$ cat config.mk
export PLATFORM = ihp-sg13g2
export DESIGN_NAME = bp_pht_ctrl_flat
export DESIGN_NICKNAME = d
export VERILOG_FILES = /design/src/rtl/bp_pht_ctrl_if.sv /design/src/rtl/bp_pht_ctrl.sv /design/src/flat_wrapper.sv
export SDC_FILE = /design/constraint.sdc
export NUM_CORES = 1
export LEC_CHECK = 0
export ABC_AREA = 1
export CORE_MARGIN = 18
export CORE_UTILIZATION = 25
export CTS_BUF_LIST = sg13g2_buf_4 sg13g2_buf_8 sg13g2_buf_16
export DETAILED_ROUTE_END_ITERATION = 10
export DONT_BUFFER_PORTS = 1
export PLACE_DENSITY = 0.5
export SLEW_MARGIN = 20
export SYNTH_ARGS = -nofsm -noshare
export SYNTH_HDL_FRONTEND = slang
export SYNTH_SLANG_ARGS = --single-unit
$ cat constraint.sdc
create_clock -name clk_i -period 2.9 [get_ports clk_i]
set_clock_uncertainty 0.1 [all_clocks]
set_input_delay 0.58 -clock clk_i [delete_from_list [all_inputs] [get_ports clk_i]]
set_output_delay 0.58 -clock clk_i [all_outputs]
set_load 0.01 [all_outputs]
$ cat src/rtl/bp_pht_ctrl_if.sv
// Fetch/execute side of the gshare PHT controller:
// lookup request, prediction return and resolve queue.
interface bp_pht_ctrl_if #(
  parameter int IDX_W = 10
) ();
  logic             lookup_valid_i;
  logic [IDX_W-1:0] lookup_pc_i;
  logic             lookup_ready_o;
  logic             predict_valid_o;
  logic             predict_taken_o;
  logic             resolve_valid_i;
  logic [IDX_W-1:0] resolve_pc_i;
  logic             resolve_taken_i;
  logic             resolve_ready_o;

  modport master (
    output lookup_valid_i,
    output lookup_pc_i,
    input  lookup_ready_o,
    input  predict_valid_o,
    input  predict_taken_o,
    output resolve_valid_i,
    output resolve_pc_i,
    output resolve_taken_i,
    input  resolve_ready_o
  );

  modport slave (
    input  lookup_valid_i,
    input  lookup_pc_i,
    output lookup_ready_o,
    output predict_valid_o,
    output predict_taken_o,
    input  resolve_valid_i,
    input  resolve_pc_i,
    input  resolve_taken_i,
    output resolve_ready_o
  );
endinterface

$ cat src/rtl/bp_pht_ctrl.sv
// Single-port PHT sequencer: table clear, GHR,
// resolve queue and lookup/update port arbitration.
module bp_pht_ctrl #(
  parameter int IDX_W  = 10,
  parameter int QDEPTH = 4
) (
  input  logic             clk_i,
  input  logic             rst_ni,
  bp_pht_ctrl_if.slave     bus,
  output logic [IDX_W-1:0] ghr_o,
  output logic             init_done_o,
  output logic             pht_en_o,
  output logic             pht_we_o,
  output logic [IDX_W-1:0] pht_addr_o,
  output logic [1:0]       pht_wdata_o,
  input  logic [1:0]       pht_rdata_i
);
  localparam int PW = $clog2(QDEPTH);
  localparam logic [PW:0] FULL = (PW+1)'(QDEPTH);

  typedef enum logic [1:0] {
    INIT,
    IDLE,
    UPD_WR
  } state_e;

  state_e           state_q, state_d;
  logic [IDX_W-1:0] init_q;
  logic [IDX_W-1:0] ghr_q;
  logic [IDX_W-1:0] q_idx [QDEPTH];
  logic [QDEPTH-1:0] q_tk;
  logic [PW-1:0]    wptr_q, rptr_q;
  logic [PW:0]      cnt_q;
  logic             done_q, pv_q;

  logic             full, push, pop;
  logic             lk_rdy, lk_acc;
  logic             en_c, we_c;
  logic [IDX_W-1:0] addr_c;
  logic [1:0]       wdata_c;
  logic [IDX_W-1:0] head_idx;
  logic             head_tk;
  logic [1:0]       cur;

  assign full     = (cnt_q == FULL);
  assign head_idx = q_idx[rptr_q];
  assign head_tk  = q_tk[rptr_q];
  assign cur      = pht_rdata_i;

  assign bus.resolve_ready_o = !full;
  assign push   = bus.resolve_valid_i && !full;
  assign lk_acc = bus.lookup_valid_i && lk_rdy;

  always_comb begin
    state_d = state_q;
    en_c    = 1'b0;
    we_c    = 1'b0;
    addr_c  = init_q;
    wdata_c = 2'b00;
    pop     = 1'b0;
    lk_rdy  = 1'b0;
    unique case (state_q)
      INIT: begin
        en_c = 1'b1;
        we_c = 1'b1;
        if (&init_q) state_d = IDLE;
      end
      IDLE: begin
        if (full) begin
          en_c    = 1'b1;
          addr_c  = head_idx;
          state_d = UPD_WR;
        end else begin
          lk_rdy = 1'b1;
          if (bus.lookup_valid_i) begin
            en_c   = 1'b1;
            addr_c = bus.lookup_pc_i ^ ghr_q;
          end else if (cnt_q != '0) begin
            en_c    = 1'b1;
            addr_c  = head_idx;
            state_d = UPD_WR;
          end
        end
      end
      UPD_WR: begin
        en_c   = 1'b1;
        we_c   = 1'b1;
        addr_c = head_idx;
        pop    = 1'b1;
        // 2-bit saturating counter step
        if (head_tk)
          wdata_c = (cur == 2'b11) ? cur : cur + 2'b01;
        else
          wdata_c = (cur == 2'b00) ? cur : cur - 2'b01;
        state_d = IDLE;
      end
      default: state_d = INIT;
    endcase
  end

  // Port is held off while reset is asserted.
  assign pht_en_o    = en_c & rst_ni;
  assign pht_we_o    = we_c & rst_ni;
  assign pht_addr_o  = addr_c;
  assign pht_wdata_o = wdata_c;

  assign bus.lookup_ready_o  = lk_rdy;
  assign bus.predict_valid_o = pv_q;
  assign bus.predict_taken_o = pv_q & pht_rdata_i[1];
  assign ghr_o       = ghr_q;
  assign init_done_o = done_q;

  always_ff @(posedge clk_i or negedge rst_ni) begin
    if (!rst_ni) begin
      state_q <= INIT;
      init_q  <= '0;
      ghr_q   <= '0;
      wptr_q  <= '0;
      rptr_q  <= '0;
      cnt_q   <= '0;
      done_q  <= 1'b0;
      pv_q    <= 1'b0;
    end else begin
      state_q <= state_d;
      pv_q    <= lk_acc;
      if (state_q == INIT) begin
        init_q <= init_q + 1'b1;
        if (&init_q) done_q <= 1'b1;
      end
      if (push) begin
        ghr_q  <= {ghr_q[IDX_W-2:0], bus.resolve_taken_i};
        wptr_q <= wptr_q + 1'b1;
      end
      if (pop) rptr_q <= rptr_q + 1'b1;
      unique case ({push, pop})
        2'b10:   cnt_q <= cnt_q + 1'b1;
        2'b01:   cnt_q <= cnt_q - 1'b1;
        default: cnt_q <= cnt_q;
      endcase
    end
  end

  always_ff @(posedge clk_i) begin
    if (push) begin
      q_idx[wptr_q] <= bus.resolve_pc_i ^ ghr_q;
      q_tk[wptr_q]  <= bus.resolve_taken_i;
    end
  end
endmodule

$ cat src/flat_wrapper.sv
// flat-port wrapper written by rule: the top's interface ports become plain ports
module bp_pht_ctrl_flat 
#(
  parameter int IDX_W  = 10,
  parameter int QDEPTH = 4
)
  (clk_i, rst_ni, ghr_o, init_done_o, pht_en_o, pht_we_o, pht_addr_o, pht_wdata_o, pht_rdata_i, bus_lookup_valid_i, bus_lookup_pc_i, bus_lookup_ready_o, bus_predict_valid_o, bus_predict_taken_o, bus_resolve_valid_i, bus_resolve_pc_i, bus_resolve_taken_i, bus_resolve_ready_o);
  bp_pht_ctrl_if #(.IDX_W(IDX_W)) bus_i ();
  input  logic clk_i;
  input  logic rst_ni;
  output logic [IDX_W-1:0] ghr_o;
  output logic init_done_o;
  output logic pht_en_o;
  output logic pht_we_o;
  output logic [IDX_W-1:0] pht_addr_o;
  output logic [1:0] pht_wdata_o;
  input  logic [1:0] pht_rdata_i;
  input wire logic [$bits(bus_i.lookup_valid_i)-1:0] bus_lookup_valid_i;
  input wire logic [$bits(bus_i.lookup_pc_i)-1:0] bus_lookup_pc_i;
  output wire logic [$bits(bus_i.lookup_ready_o)-1:0] bus_lookup_ready_o;
  output wire logic [$bits(bus_i.predict_valid_o)-1:0] bus_predict_valid_o;
  output wire logic [$bits(bus_i.predict_taken_o)-1:0] bus_predict_taken_o;
  input wire logic [$bits(bus_i.resolve_valid_i)-1:0] bus_resolve_valid_i;
  input wire logic [$bits(bus_i.resolve_pc_i)-1:0] bus_resolve_pc_i;
  input wire logic [$bits(bus_i.resolve_taken_i)-1:0] bus_resolve_taken_i;
  output wire logic [$bits(bus_i.resolve_ready_o)-1:0] bus_resolve_ready_o;
  assign bus_i.lookup_valid_i = bus_lookup_valid_i;
  assign bus_i.lookup_pc_i = bus_lookup_pc_i;
  assign bus_lookup_ready_o = bus_i.lookup_ready_o;
  assign bus_predict_valid_o = bus_i.predict_valid_o;
  assign bus_predict_taken_o = bus_i.predict_taken_o;
  assign bus_i.resolve_valid_i = bus_resolve_valid_i;
  assign bus_i.resolve_pc_i = bus_resolve_pc_i;
  assign bus_i.resolve_taken_i = bus_resolve_taken_i;
  assign bus_resolve_ready_o = bus_i.resolve_ready_o;
  bp_pht_ctrl #(.IDX_W(IDX_W), .QDEPTH(QDEPTH)) u_core (.clk_i(clk_i), .rst_ni(rst_ni), .bus(bus_i), .ghr_o(ghr_o), .init_done_o(init_done_o), .pht_en_o(pht_en_o), .pht_we_o(pht_we_o), .pht_addr_o(pht_addr_o), .pht_wdata_o(pht_wdata_o), .pht_rdata_i(pht_rdata_i));
endmodule
$ cat ihp-sg13g2_excerpts/config.mk
# Excerpt of ihp-sg13g2/config.mk
# A value set with ?= is a default, which the design's own settings replace.
export DONT_USE_CELLS += \
sg13g2_lgcp_1 \
sg13g2_sighold \
sg13g2_slgcp_1 \
sg13g2_dfrbp_2
export MIN_ROUTING_LAYER    ?= Metal2
export MAX_ROUTING_LAYER    ?= Metal5
$ cat ihp-sg13g2_excerpts/tech.lef
# Excerpt of ihp-sg13g2/lef/sg13g2_tech.lef
LAYER Metal1
  TYPE ROUTING ;
  DIRECTION HORIZONTAL ;
  PITCH 0.42 ;
  WIDTH 0.16 ;
END Metal1
LAYER Metal2
  TYPE ROUTING ;
  DIRECTION VERTICAL ;
  PITCH 0.48 ;
  WIDTH 0.20 ;
END Metal2
LAYER Metal3
  TYPE ROUTING ;
  DIRECTION HORIZONTAL ;
  PITCH 0.42 ;
  WIDTH 0.20 ;
END Metal3
LAYER Metal4
  TYPE ROUTING ;
  DIRECTION VERTICAL ;
  PITCH 0.48 ;
  WIDTH 0.20 ;
END Metal4
LAYER Metal5
  TYPE ROUTING ;
  DIRECTION HORIZONTAL ;
  PITCH 0.42 ;
  WIDTH 0.20 ;
END Metal5
# Excerpt of ihp-sg13g2/lef/sg13g2_stdcell.lef
SITE CoreSite
  CLASS CORE ;
  SIZE 0.48 BY 3.78 ;
END CoreSite
$ cat ihp-sg13g2_excerpts/setRC.tcl
# Excerpt of ihp-sg13g2/setRC.tcl
# Resistance in kohm and capacitance in pF, per um of wire. Final timing uses extracted values instead.
set_layer_rc -layer Metal2 -resistance 2.53519E-03 -capacitance 1.69121E-04
set_layer_rc -layer Metal3 -resistance 1.54329E-03 -capacitance 1.82832E-04
set_layer_rc -layer Metal4 -resistance 6.31424E-04 -capacitance 1.66454E-04
set_layer_rc -layer Metal5 -resistance 6.84051E-04 -capacitance 8.57431E-05
set_wire_rc -signal -resistance 2.07259E-03 -capacitance 1.73072E-04
set_wire_rc -clock -resistance 2.48603E-03 -capacitance 1.44812E-04
$ cat ihp-sg13g2_excerpts/cells.lib
/* Parts of the Liberty data used for synthesis and timing (excerpt, values as in the source).
   Cells: for some kinds of gate, the type with the most total area after synthesis (run 1). It also
   covers part of the worst setup path after synthesis (run 1). Delay tables are given for some arcs
   of that path. Everything else is left out. */
/* ihp-sg13g2/lib/sg13g2_stdcell_typ_1p20V_25C.lib */
library (sg13g2_stdcell_typ_1p20V_25C) {
  delay_model : table_lookup;
  capacitive_load_unit (1,pf);
  leakage_power_unit : "1pW";
  time_unit : "1ns";
  voltage_unit : "1V";
  input_threshold_pct_fall : 50;
  input_threshold_pct_rise : 50;
  nom_temperature : 25;
  nom_voltage : 1.2;
  output_threshold_pct_fall : 50;
  output_threshold_pct_rise : 50;
  slew_lower_threshold_pct_fall : 20;
  slew_lower_threshold_pct_rise : 20;
  slew_upper_threshold_pct_fall : 80;
  slew_upper_threshold_pct_rise : 80;
  operating_conditions (sg13g2_stdcell_typ_1p20V_25C) {
    process : 1;
    temperature : 25;
    voltage : 1.2;
  }
  lu_table_template (TIMING_DELAY_7x7ds1) {
    variable_1 : input_net_transition;
    variable_2 : total_output_net_capacitance;
  }
  cell (sg13g2_a22oi_1) {
    area : 10.8486;
    cell_leakage_power : 138.865;
    pin (Y) {
      direction : "output";
      function : "!((A1*A2)+(B1*B2))";
    }
    pin (A1) {
      direction : "input";
      capacitance : 0.00310361;
      rise_capacitance : 0.00308057;
      fall_capacitance : 0.00312665;
    }
    pin (A2) {
      direction : "input";
      capacitance : 0.00309569;
      rise_capacitance : 0.00314706;
      fall_capacitance : 0.00304433;
    }
    pin (B1) {
      direction : "input";
      capacitance : 0.00303787;
      rise_capacitance : 0.00317505;
      fall_capacitance : 0.0029007;
    }
    pin (B2) {
      direction : "input";
      capacitance : 0.00301539;
      rise_capacitance : 0.00307879;
      fall_capacitance : 0.002952;
    }
  }
  cell (sg13g2_dfrbpq_1) {
    area : 48.9888;
    cell_leakage_power : 510.516;
    pin (Q) {
      direction : "output";
      function : "IQ";
    }
    pin (CLK) {
      direction : "input";
      capacitance : 0.00276968;
      rise_capacitance : 0.00296935;
      fall_capacitance : 0.00253673;
    }
    pin (D) {
      direction : "input";
      capacitance : 0.00141962;
      rise_capacitance : 0.00140953;
      fall_capacitance : 0.00142972;
    }
    pin (RESET_B) {
      direction : "input";
      capacitance : 0.00508666;
      rise_capacitance : 0.00509659;
      fall_capacitance : 0.00507838;
    }
    ff (IQ,IQN) {
      clear : "RESET_B'";
      clocked_on : "CLK";
      next_state : "D";
    }
  }
  cell (sg13g2_inv_1) {
    area : 5.4432;
    pin (Y) {
      direction : "output";
      function : "!(A)";
      timing () {
        related_pin : "A";
        timing_sense : negative_unate;
        timing_type : combinational;
        cell_fall (TIMING_DELAY_7x7ds1) {
          index_1 ("0.0186, 0.0966, 0.174, 0.3294, 0.6408, 1.263, 2.5074");
          index_2 ("0.001, 0.0234, 0.039, 0.0648, 0.108, 0.18, 0.3");
          values ( \
            "0.0198838, 0.0721482, 0.106608, 0.163526, 0.258838, 0.417664, 0.68239", \
            "0.0396842, 0.11785, 0.155482, 0.21366, 0.309006, 0.467732, 0.732414", \
            "0.0504068, 0.151895, 0.196172, 0.259858, 0.357974, 0.517016, 0.781368", \
            "0.0639681, 0.20284, 0.259958, 0.33725, 0.447722, 0.613551, 0.87889", \
            "0.0825663, 0.278092, 0.355484, 0.457674, 0.59548, 0.788178, 1.07181", \
            "0.10692, 0.382434, 0.493138, 0.633677, 0.820791, 1.06594, 1.40599", \
            "0.138582, 0.518518, 0.678865, 0.883179, 1.1421, 1.4823, 1.92415" \
          );
        }
      }
    }
    pin (A) {
      direction : "input";
      capacitance : 0.00286745;
      rise_capacitance : 0.0029192;
      fall_capacitance : 0.00281571;
    }
  }
  cell (sg13g2_mux2_1) {
    area : 18.144;
    cell_leakage_power : 246.339;
    pin (X) {
      direction : "output";
      function : "(!S*A0)+(S*A1)";
    }
    pin (A0) {
      direction : "input";
      capacitance : 0.00278055;
      rise_capacitance : 0.00282301;
      fall_capacitance : 0.00273808;
    }
    pin (A1) {
      direction : "input";
      capacitance : 0.00288461;
      rise_capacitance : 0.0029269;
      fall_capacitance : 0.00284232;
    }
    pin (S) {
      direction : "input";
      capacitance : 0.00505031;
      rise_capacitance : 0.00509659;
      fall_capacitance : 0.00500403;
    }
  }
  cell (sg13g2_nand2_1) {
    area : 7.2576;
    cell_leakage_power : 81.2456;
    pin (Y) {
      direction : "output";
      function : "!(A*B)";
      timing () {
        related_pin : "A";
        timing_sense : negative_unate;
        timing_type : combinational;
        cell_rise (TIMING_DELAY_7x7ds1) {
          index_1 ("0.0186, 0.0966, 0.174, 0.3294, 0.6408, 1.263, 2.5074");
          index_2 ("0.001, 0.0234, 0.039, 0.0648, 0.108, 0.18, 0.3");
          values ( \
            "0.022718, 0.0868603, 0.130096, 0.20142, 0.320847, 0.520133, 0.85146", \
            "0.0437056, 0.129513, 0.174291, 0.246105, 0.365471, 0.565524, 0.89649", \
            "0.0541793, 0.163308, 0.213434, 0.287968, 0.407899, 0.606988, 0.938816", \
            "0.0673349, 0.215685, 0.278617, 0.36541, 0.493274, 0.695091, 1.0268", \
            "0.0822709, 0.29173, 0.37664, 0.49014, 0.644312, 0.865312, 1.20561", \
            "0.0964593, 0.388683, 0.511224, 0.665425, 0.871485, 1.1448, 1.53076", \
            "0.10454, 0.507495, 0.681373, 0.905076, 1.19194, 1.56387, 2.05647" \
          );
        }
      }
    }
    pin (A) {
      direction : "input";
      capacitance : 0.00288593;
      rise_capacitance : 0.00292764;
      fall_capacitance : 0.00284422;
    }
    pin (B) {
      direction : "input";
      capacitance : 0.00297812;
      rise_capacitance : 0.00309603;
      fall_capacitance : 0.0028602;
    }
  }
  cell (sg13g2_xor2_1) {
    area : 14.5152;
    cell_leakage_power : 184.817;
    pin (X) {
      direction : "output";
      function : "(A^B)";
    }
    pin (A) {
      direction : "input";
      capacitance : 0.00574527;
      rise_capacitance : 0.00581365;
      fall_capacitance : 0.00567688;
    }
    pin (B) {
      direction : "input";
      capacitance : 0.00513561;
      rise_capacitance : 0.00521677;
      fall_capacitance : 0.00505445;
    }
  }
}
Use of the excerpt's cells after synthesis (run 1)
- cells by type (cell type ; count ; area (sq um)):
    dfrbpq_1 ; 75 ; 3674.2
    mux2_1 ; 47 ; 852.8
    xor2_1 ; 22 ; 319.3
    nand2_1 ; 40 ; 290.3
    a22oi_1 ; 23 ; 249.5
    inv_1 ; 28 ; 152.4
    types not in the excerpt (21) ; 115 ; 1121.3
    all cells ; 350 ; 6659.8

Cell delays on the worst setup path before layout (run 1)
OpenSTA, ideal clock, no wires.
- path type: input to output
- input arrival: 0.5800 ns
- arc by arc (cell type ; pins ; edge in and out ; input slew (ns) ; fanout ; load capacitance (pF) ; cell delay (ns) ; arrival at the output (ns)):
    nand2b_1 ; A_N->Y ; rise->rise ; 0.0000 ; 1 ; 0.0029 ; 0.0498 ; 0.6298
    nand2_1 ; A->Y ; rise->fall ; 0.0298 ; 2 ; 0.0059 ; 0.0544 ; 0.6842
    a21oi_1 ; A1->Y ; fall->rise ; 0.0501 ; 7 ; 0.0206 ; 0.1751 ; 0.8592
    inv_1 ; A->Y ; rise->fall ; 0.1973 ; 4 ; 0.0114 ; 0.1020 ; 0.9613
    nand2_1 ; A->Y ; fall->rise ; 0.0736 ; 1 ; 0.0029 ; 0.0443 ; 1.0056
    nand3_1 ; A->Y ; rise->fall ; 0.0337 ; 1 ; 0.0100 ; 0.1045 ; 1.1101
- arrival: 1.1101 ns
- data required time: 2.2200 ns
- slack: 1.1099 ns

==> summary.txt, run 1 <==
Synth
  – Avg Cell Area, Syn: 19.0 um^2
  – Post-synth top area cell: dfrbpq_1
  – Ys flop type: dfrbpq_1
  – Synth unique cells: 27
  – Yosys top cell area share: 0.552
  – Seq cells post-synth: 75
  – Synth Warn #: 1
  – Sequential-to-total area share from yosys stat: 0.552
  – Synthesized instance count: 350
  – Top-count cell post-synth: dfrbpq_1
  – Most frequent cells after synthesis: 75 x dfrbpq_1, 47 x mux2_1, 40 x nand2_1
  – Synthesized area: 6660 um^2
  – Dominant cells by area after synthesis: dfrbpq_1 55%, mux2_1 13%, xor2_1 4.8%, nand2_1 4.4%, a22oi_1 3.7%

Timing
  – Max-slew violations: 0
  – Fmax: 0.439 GHz
  – Rel. slew slack: 0.824
  – Unrepaired setup endpoints after global routing: false
  – Final setup TNS: 0 ns
  – Hold_ws: 0.192 ns
  – Max-fanout violation count: 1
  – Final Cycle Share: 0.785
  – Fin worst setup slack: 0.624 ns
  – Setup violators final: 0
  – Final Hold Viols: 0
  – Worst-Margin Slew: 0.442 ns
  – Final min period: 2.28 ns

GRT
  – Initial antenna violation count: 0
  – Vias in the first global route: 2754
  – Total global-route track usage: 0.0503
  – Pin count of the biggest net entering global routing: 34
  – Grt ovf: 0
  – First-pass GRT wire length: 21100 um

Drt
  – Final antenna-violating net count: 0
  – DR vias: 2499
  – Drt initial violations: 61
  – Vias per inst: 5.96
  – DRC Markers: 0
  – Total wire length: 14000 um
  – Drt pass-1 iters: 4
  – Routed wire per std cell: 33.5 um

Final layout
  – Final nets: 443
  – Seq. cell area: 3670 um^2
  – Ant diodes: 0
  – Fillers: 1703
  – Multi-input combinational cell area: 2720 um^2
  – Finished Layout Cells: 419
  – P&R area growth vs syn: 16.3%
  – Share of cells above drive strength 1: 0.0597

Die
  – Core Area: 25800 um^2
  – Starting density of the core: 0.258
  – FP Rows: 42
  – Boundary Pins: 56
  – Die W: 199 um
  – Die H: 199 um
  – Tap cells: 0
  – Total die area: 39700 um^2

Min path
  – Hold Path Origin: u_core.q_tk[3]$_DFFE_PP_
  – Hold EP: u_core.q_tk[3]$_DFFE_PP_
  – Hold depth: 2
  – HP Class: reg2reg

Critical path
  – Worst Path Required: 2.22 ns
  – Reg2Reg Depth: 6
  – Worst setup EP type: output port
  – Critical Path Start Type: flip-flop
  – Crit path max fanout: 7
  – Worst path arrival time: 1.60 ns
  – Reg-to-reg startpoint: u_core.cnt_q[0]$_DFFE_PN0P_
  – Worst reg2reg setup slack: 1.37 ns
  – Reg-to-reg endpoint: u_core.q_idx[0][1]$_DFFE_PP_
  – Critical path class: reg2out

Clocking
  – Bufs on Longest Clock Path: 2
  – Total CTS buffers: 17
  – CTS Hold Bufs: 0
  – Clock latency at the later pin of the worst-skew pair: 0.29 ns
  – CTS Root Cell: buf_8
  – CTS tree: done
  – Setup Buffers After CTS: 0
  – Post-cts sizing count: 0
  – Clk sink count: 75
  – H-tree levels: 4
  – Clk pin slew, worst setup/hold paths: 0.03 ns

Place
  – Cells after DPL: 397
  – GPL Wtd Cong: 0.509
  – Post-DP HPWL: 10700 um
  – IO Port Bufs: 0
  – Placement Setup Slack: 0.873 ns

Run
  – Max-Cap Viols: 0

Power
  – Final Power: 0.00470 W
  – VDD IR max: 0.00976 V
  – Power density cells: 606 nW/um^2
  – Leak: 1170 nW

Status
  – Failing checks: max-fanout violations
  – Status: finished, violations left
## placed cells by master, fill, tap and decap left out, types with 8 or more instances in the layout
master,n
dfrbpq_1,75
nand2_1,40
nand2b_1,8
xnor2_1,11
buf_16,16
inv_1,33
a22oi_1,23
mux2_1,47
o21ai_1,9
nor2_1,19
buf_1,15
nand3_1,20
xor2_1,22
a21oi_1,13
tiehi,44
## cells by family after synthesis
group,share of synthesized area
xor+xnor,0.0719
mux,0.128
compound gates,0.0693
other cells,0.00109
simple gates,0.138
flops,0.552
buf+inv,0.0395
## critical path, stage by stage, from the launching register on
cell	delay (ns)
dfrbpq_1	0.21
inv_1	0.05
nor2_1	0.13
inv_1	0.08
nor2_1	0.17
nand2_1	0.08
inv_1	0.12
buf_1	0.22
a22oi_1	0.14
nand2b_1	0.11
## sequential cells by signal, indices dropped and copies added, names as in the netlist
signal and cells:
u_core.q_idx 40, u_core.ghr_o 10, u_core.init_q 10, u_core.q_tk 4
u_core.cnt_q 3, u_core.rptr_q 2, u_core.state_q 2, u_core.wptr_q 2
u_core.bus.predict_valid_o 1, u_core.init_done_o 1
## power breakdown
| part | switching [W] | internal [W] | total [W] |
|---|---|---|---|
| sequential | 0.000262 | 0.00208 | 0.00234 |
| combinational | 0.000653 | 0.000526 | 0.00118 |
| clock | 0.000348 | 0.000829 | 0.00118 |
## worst max path at each step
| stage | from | to | slack [ns] | cells after the start |
|---|---|---|---|---|
| floorplan | bus_lookup_valid_i | pht_addr_o[1] | 1.11 | 6 |
| global placement | u_core.state_q[0]$_DFFE_PN0P_ | pht_addr_o[3] | 0.85 | 9 |
| detailed placement | bus_lookup_valid_i | pht_addr_o[6] | 0.87 | 6 |
| CTS | u_core.state_q[0]$_DFFE_PN0P_ | pht_addr_o[3] | 0.53 | 9 |
| global route | u_core.state_q[0]$_DFFE_PN0P_ | pht_addr_o[3] | 0.37 | 9 |
| finish | u_core.state_q[0]$_DFFE_PN0P_ | pht_addr_o[3] | 0.62 | 9 |
## through the flow
stage                      util  instance area, um^2
after floorplan               -                 6970
after global placement    0.270                 6970
after detailed placement  0.270                 6970
after CTS                 0.300                 7750
after global routing      0.300                 7750
final                     0.300                 7750
## layer usage
layer	part of all wire	wire, um	GRT usage	up-vias
Metal5	0	0	0	-
Metal4	0.0046	64	0	0
Metal3	0.47	6550	0.0865	22
Metal2	0.53	7410	0.118	1143
Metal1	-	-	-	1334
## layout make-up
cell class                 instances  share of cell area
multi-input combinational        235               0.351
inverter                          28              0.0197
clock buffer                      17              0.0967
tie                               44              0.0412
timing repair buffer              15              0.0141
sequential                        75               0.474
clock inverter                     5             0.00351
Power figures use the tool's default switching activity.
==> inputs of run 2 (changes only) <==
clock period = 2.3 ns   (was 2.9 ns; I/O delays follow)
==> summary.txt, run 2 (synthesis results as in run 1) <==
Power
  – Leak: 1170 nW
  – Power density cells: 762 nW/um^2
  – Switching Power: 0.00158 W
  – Switching share of total power: 0.267
  – Clock power share: 0.252
  – Comb power frac: 0.249
  – Sequential Power Share: 0.499
  – VDD IR max: 0.0129 V
  – Internal Power: 0.00433 W

Clocking
  – CTS Root Cell: buf_8
  – CTS Hold Bufs: 0
  – Bufs on Longest Clock Path: 2
  – Clk pin slew, worst setup/hold paths: 0.03 ns
  – Total CTS buffers: 17
  – Post-cts sizing count: 0
  – Clk sink count: 75
  – CTS tree: done
  – Setup Buffers After CTS: 0
  – H-tree levels: 4
  – Clock latency at the later pin of the worst-skew pair: 0.29 ns

Die
  – Core Area: 25800 um^2
  – Boundary Pins: 56
  – FP Rows: 42
  – Die H: 199 um
  – Starting density of the core: 0.258
  – Tap cells: 0
  – Die W: 199 um
  – Total die area: 39700 um^2

Place
  – GPL Wtd Cong: 0.504
  – Post-DP HPWL: 10700 um
  – Placement Setup Slack: 0.391 ns
  – IO Port Bufs: 0

Drt
  – Drt pass-1 iters: 4
  – DRC Markers: 0
  – DR vias: 2541
  – Total wire length: 14000 um
  – Metal4 WL: 318 um
  – DRT Metal2 WL: 7050 um
  – Vias per inst: 6.05
  – Drt initial violations: 103
  – Final antenna-violating net count: 0
  – Routed wire per std cell: 33.2 um
  – Routed wl Metal3: 6590 um

Timing
  – Max-slew violations: 0
  – Final min period: 2.07 ns
  – Unrepaired setup endpoints after global routing: false
  – Max-fanout violation count: 1
  – Final Cycle Share: 0.899
  – Worst-Margin Slew: 0.433 ns
  – Final setup TNS: 0 ns
  – Setup violators final: 0
  – Final Hold Viols: 0
  – Rel. slew slack: 0.827
  – Fin worst setup slack: 0.231 ns
  – Fmax: 0.483 GHz

GRT
  – Initial antenna violation count: 0
  – GRT busiest layer: Metal2
  – Grt ovf: 0
  – Metal3 Track Usage GR: 0.0852
  – Vias in the first global route: 2705
  – GR Util Metal4: 0.00168
  – Total global-route track usage: 0.0486
  – Pin count of the biggest net entering global routing: 34
  – GRT Metal2 Usage: 0.110
  – First-pass GRT wire length: 20400 um

Critical path
  – Worst path arrival time: 1.51 ns
  – Reg2Reg Depth: 7
  – Critical Path Start Type: flip-flop
  – Crit path max fanout: 8
  – Reg-to-reg endpoint: u_core.q_idx[2][7]$_DFFE_PP_
  – Reg-to-reg startpoint: u_core.cnt_q[0]$_DFFE_PN0P_
  – Worst setup EP type: output port
  – Worst reg2reg setup slack: 0.65 ns
  – Worst Path Required: 1.74 ns
  – Critical path class: reg2out

Min path
  – HP Class: in2async

Final layout
  – Ant diodes: 0
  – Finished Core Util: 0.300
  – Share of cells above drive strength 1: 0.0690
  – Biggest register: u_core.q_idx
  – Multi-input combinational cell area: 2720 um^2
  – Final nets: 444
  – Fillers: 1720
  – Seq. cell area: 3670 um^2
  – Most frequent cells in the layout: 75 x dfrbpq_1, 47 x mux2_1, 44 x tiehi, 40 x nand2_1, 33 x inv_1
  – P&R area growth vs syn: 16.5%
  – Commonest non-fill, non-tap cell in the layout: dfrbpq_1
  – Max FFs per register: 40

Status
  – Status: finished, violations left
  – Failing checks: max-fanout violations

Run
  – Max-Cap Viols: 0
[run 2: power by group through the flow]
stage               logic, W  clock network (W)  registers (W)
global route         0.00166            0.00157        0.00301
floorplan            0.00113                  0        0.00286
finish               0.00147            0.00149        0.00295
detailed placement   0.00150                  0        0.00298
global placement     0.00150                  0        0.00297
CTS                  0.00151            0.00151        0.00296
[run 2: area by class of cell]
type	instances	share of cell area
timing repair buffer	16	0.0159
clock inverter	5	0.00351
inverter	28	0.0196
clock buffer	17	0.0965
multi-input combinational	235	0.350
sequential	75	0.473
tie	44	0.0411
[run 2: layer usage]
metal | up-vias | part of all wire
Metal2 | 1184 | 0.51
Metal1 | 1332 | -
Metal4 | 0 | 0.023
Metal3 | 25 | 0.47
Metal5 | - | 0
[run 2: how the worst max path moves through the flow]
stage,to,cells after the start,from,slack [ns]
after floorplan,pht_addr_o[1],6,bus_lookup_valid_i,0.75
after global placement,pht_addr_o[3],9,u_core.state_q[0]$_DFFE_PN0P_,0.36
after detailed placement,pht_addr_o[3],9,u_core.state_q[0]$_DFFE_PN0P_,0.39
after CTS,pht_addr_o[3],9,u_core.state_q[0]$_DFFE_PN0P_,0.07
after global routing,pht_addr_o[3],9,u_core.state_q[0]$_DFFE_PN0P_,0.01
final,pht_addr_o[3],9,u_core.state_q[0]$_DFFE_PN0P_,0.23
[run 2: worst max-delay path, stage by stage, from the launching register on]
cell and delay [ns]:
dfrbpq_1 0.21, inv_1 0.05, nor2_1 0.13, inv_1 0.08, nor2_1 0.16, nand2_1 0.08, inv_1 0.11, buf_2 0.18
a22oi_1 0.12, nand2b_1 0.11
[run 2: per-stage QoR]
stage | total power [W] | hold WS (ns) | cell area (um^2) | instances
global route | 0.00624 | 0.147 | 7760 | 420
detailed placement | 0.00448 | 0.181 | 6980 | 398
CTS | 0.00599 | 0.153 | 7760 | 420
finish | 0.00591 | 0.166 | 7760 | 420
global placement | 0.00446 | 0.176 | 6980 | 398
floorplan | 0.00399 | 0.166 | 6970 | 393
==> inputs of run 3 (changes only) <==
clock period = 2.68 ns   (was 2.3 ns; I/O delays follow)
==> summary.txt, run 3 (synthesis results as in run 1) <==
Timing
  – Hold_ws: 0.198 ns
  – Rel. slew slack: 0.834
  – Final setup TNS: 0 ns
  – Worst-Margin Slew: 0.416 ns
  – Fmax: 0.453 GHz
  – Unrepaired setup endpoints after global routing: false
  – Setup violators final: 0
  – Final min period: 2.21 ns
  – Final Cycle Share: 0.824
  – Max-slew violations: 0
  – Max-fanout violation count: 1
  – Final Hold Viols: 0

Final layout
  – Multi-input combinational cell area: 2720 um^2
  – Seq. cell area: 3670 um^2
  – Ant diodes: 0
  – Finished Cell Area: 7750 um^2
  – Commonest non-fill, non-tap cell in the layout: dfrbpq_1
  – Most frequent cells in the layout: 75 x dfrbpq_1, 47 x mux2_1, 44 x tiehi, 40 x nand2_1, 33 x inv_1
  – Finished Layout Cells: 420
  – Max FFs per register: 40
  – Fillers: 1696
  – P&R area growth vs syn: 16.4%
  – Biggest register: u_core.q_idx
  – Share of cells above drive strength 1: 0.0595
  – Final nets: 444

Critical path
  – Crit path max fanout: 8
  – Worst setup EP type: output port
  – Worst reg2reg setup slack: 1.17 ns
  – Critical Path Start Type: flip-flop
  – Reg-to-reg startpoint: u_core.cnt_q[0]$_DFFE_PN0P_
  – Worst Path Required: 2.04 ns
  – Reg-to-reg endpoint: u_core.q_idx[0][5]$_DFFE_PP_
  – Worst path arrival time: 1.57 ns
  – Critical path class: reg2out
  – Reg2Reg Depth: 6

Clocking
  – Bufs on Longest Clock Path: 2
  – Setup Buffers After CTS: 0
  – Clock latency at the later pin of the worst-skew pair: 0.29 ns
  – Total CTS buffers: 17
  – Post-cts sizing count: 0
  – CTS Root Cell: buf_8
  – CTS Hold Bufs: 0
  – H-tree levels: 4
  – Clk pin slew, worst setup/hold paths: 0.03 ns
  – Clk sink count: 75
  – CTS tree: done

Power
  – VDD IR max: 0.00886 V
  – Final Power: 0.00508 W
  – Leak: 1180 nW
  – Power density cells: 655 nW/um^2

Die
  – FP Rows: 42
  – Tap cells: 0
  – Total die area: 39700 um^2
  – Core Area: 25800 um^2
  – Die W: 199 um
  – Starting density of the core: 0.258
  – Boundary Pins: 56
  – Die H: 199 um

GRT
  – Initial antenna violation count: 0
  – Vias in the first global route: 2760
  – Total global-route track usage: 0.0499
  – Grt ovf: 0
  – First-pass GRT wire length: 21000 um
  – Pin count of the biggest net entering global routing: 34

Drt
  – Routed wire per std cell: 33.8 um
  – DR vias: 2526
  – Total wire length: 14200 um
  – DRT Metal2 WL: 7070 um
  – Vias per inst: 6.01
  – Drt pass-1 iters: 4
  – DRC Markers: 0
  – Final antenna-violating net count: 0
  – Drt initial violations: 101
  – Metal4 WL: 452 um
  – Routed wl Metal3: 6670 um

Min path
  – HP Class: reg2reg
  – Hold depth: 2
  – Hold EP: u_core.q_tk[1]$_DFFE_PP_
  – Hold Path Origin: u_core.q_tk[1]$_DFFE_PP_

Run
  – Max-Cap Viols: 0

Place
  – Post-DP HPWL: 10900 um
  – Cells after DPL: 398
  – Dpl cell area: 6980 um^2
  – IO Port Bufs: 0
  – GPL Wtd Cong: 0.505

Status
  – Failing checks: max-fanout violations
  – Status: finished, violations left
[run 3: cell type report]
type | instances | share of cell area
inverters | 28 | 0.0197
flip-flops and latches | 75 | 0.474
tie cells | 44 | 0.0412
clock inverters | 5 | 0.00351
multi-input cells | 235 | 0.350
clock buffers | 17 | 0.0966
repair buffers | 16 | 0.0150
[run 3: through the flow]
stage                util  worst slack, ns
finish              0.300            0.472
global route        0.300            0.201
CTS                 0.300            0.366
detailed placement  0.270            0.696
global placement    0.270            0.687
floorplan               -            0.978
[run 3: worst max-delay path by stage]
stage / from / endpoint / slack, ns / cells after the start
global placement: u_core.state_q[0]$_DFFE_PN0P_ / pht_addr_o[3] / 0.69 / 9
floorplan: bus_lookup_valid_i / pht_addr_o[1] / 0.98 / 6
global route: u_core.state_q[0]$_DFFE_PN0P_ / pht_addr_o[3] / 0.20 / 9
detailed placement: u_core.state_q[0]$_DFFE_PN0P_ / pht_addr_o[3] / 0.70 / 9
finish: u_core.state_q[0]$_DFFE_PN0P_ / pht_addr_o[3] / 0.47 / 9
CTS: u_core.state_q[0]$_DFFE_PN0P_ / pht_addr_o[3] / 0.37 / 9
[run 3: critical path, cell delays in order, from the launching register on]
cell and delay, ns:
dfrbpq_1 0.21, inv_1 0.05, nor2_1 0.13, inv_1 0.08, nor2_1 0.16, nand2_1 0.08
inv_1 0.08, buf_1 0.23, a22oi_1 0.14, nand2b_1 0.12
[run 3: where the power goes]
part	switching [W]	internal, W	total (W)
Clock	0.000380	0.000897	0.00128
Sequential	0.000292	0.00225	0.00254
Combinational	0.000693	0.000570	0.00126
Total	0.00137	0.00372	0.00508
[run 3: per-layer routing]
layer	global-route usage	share of wire
Metal2	0.113	0.50
Metal3	0.0867	0.47
Metal4	0.00269	0.032
Metal5	0	0
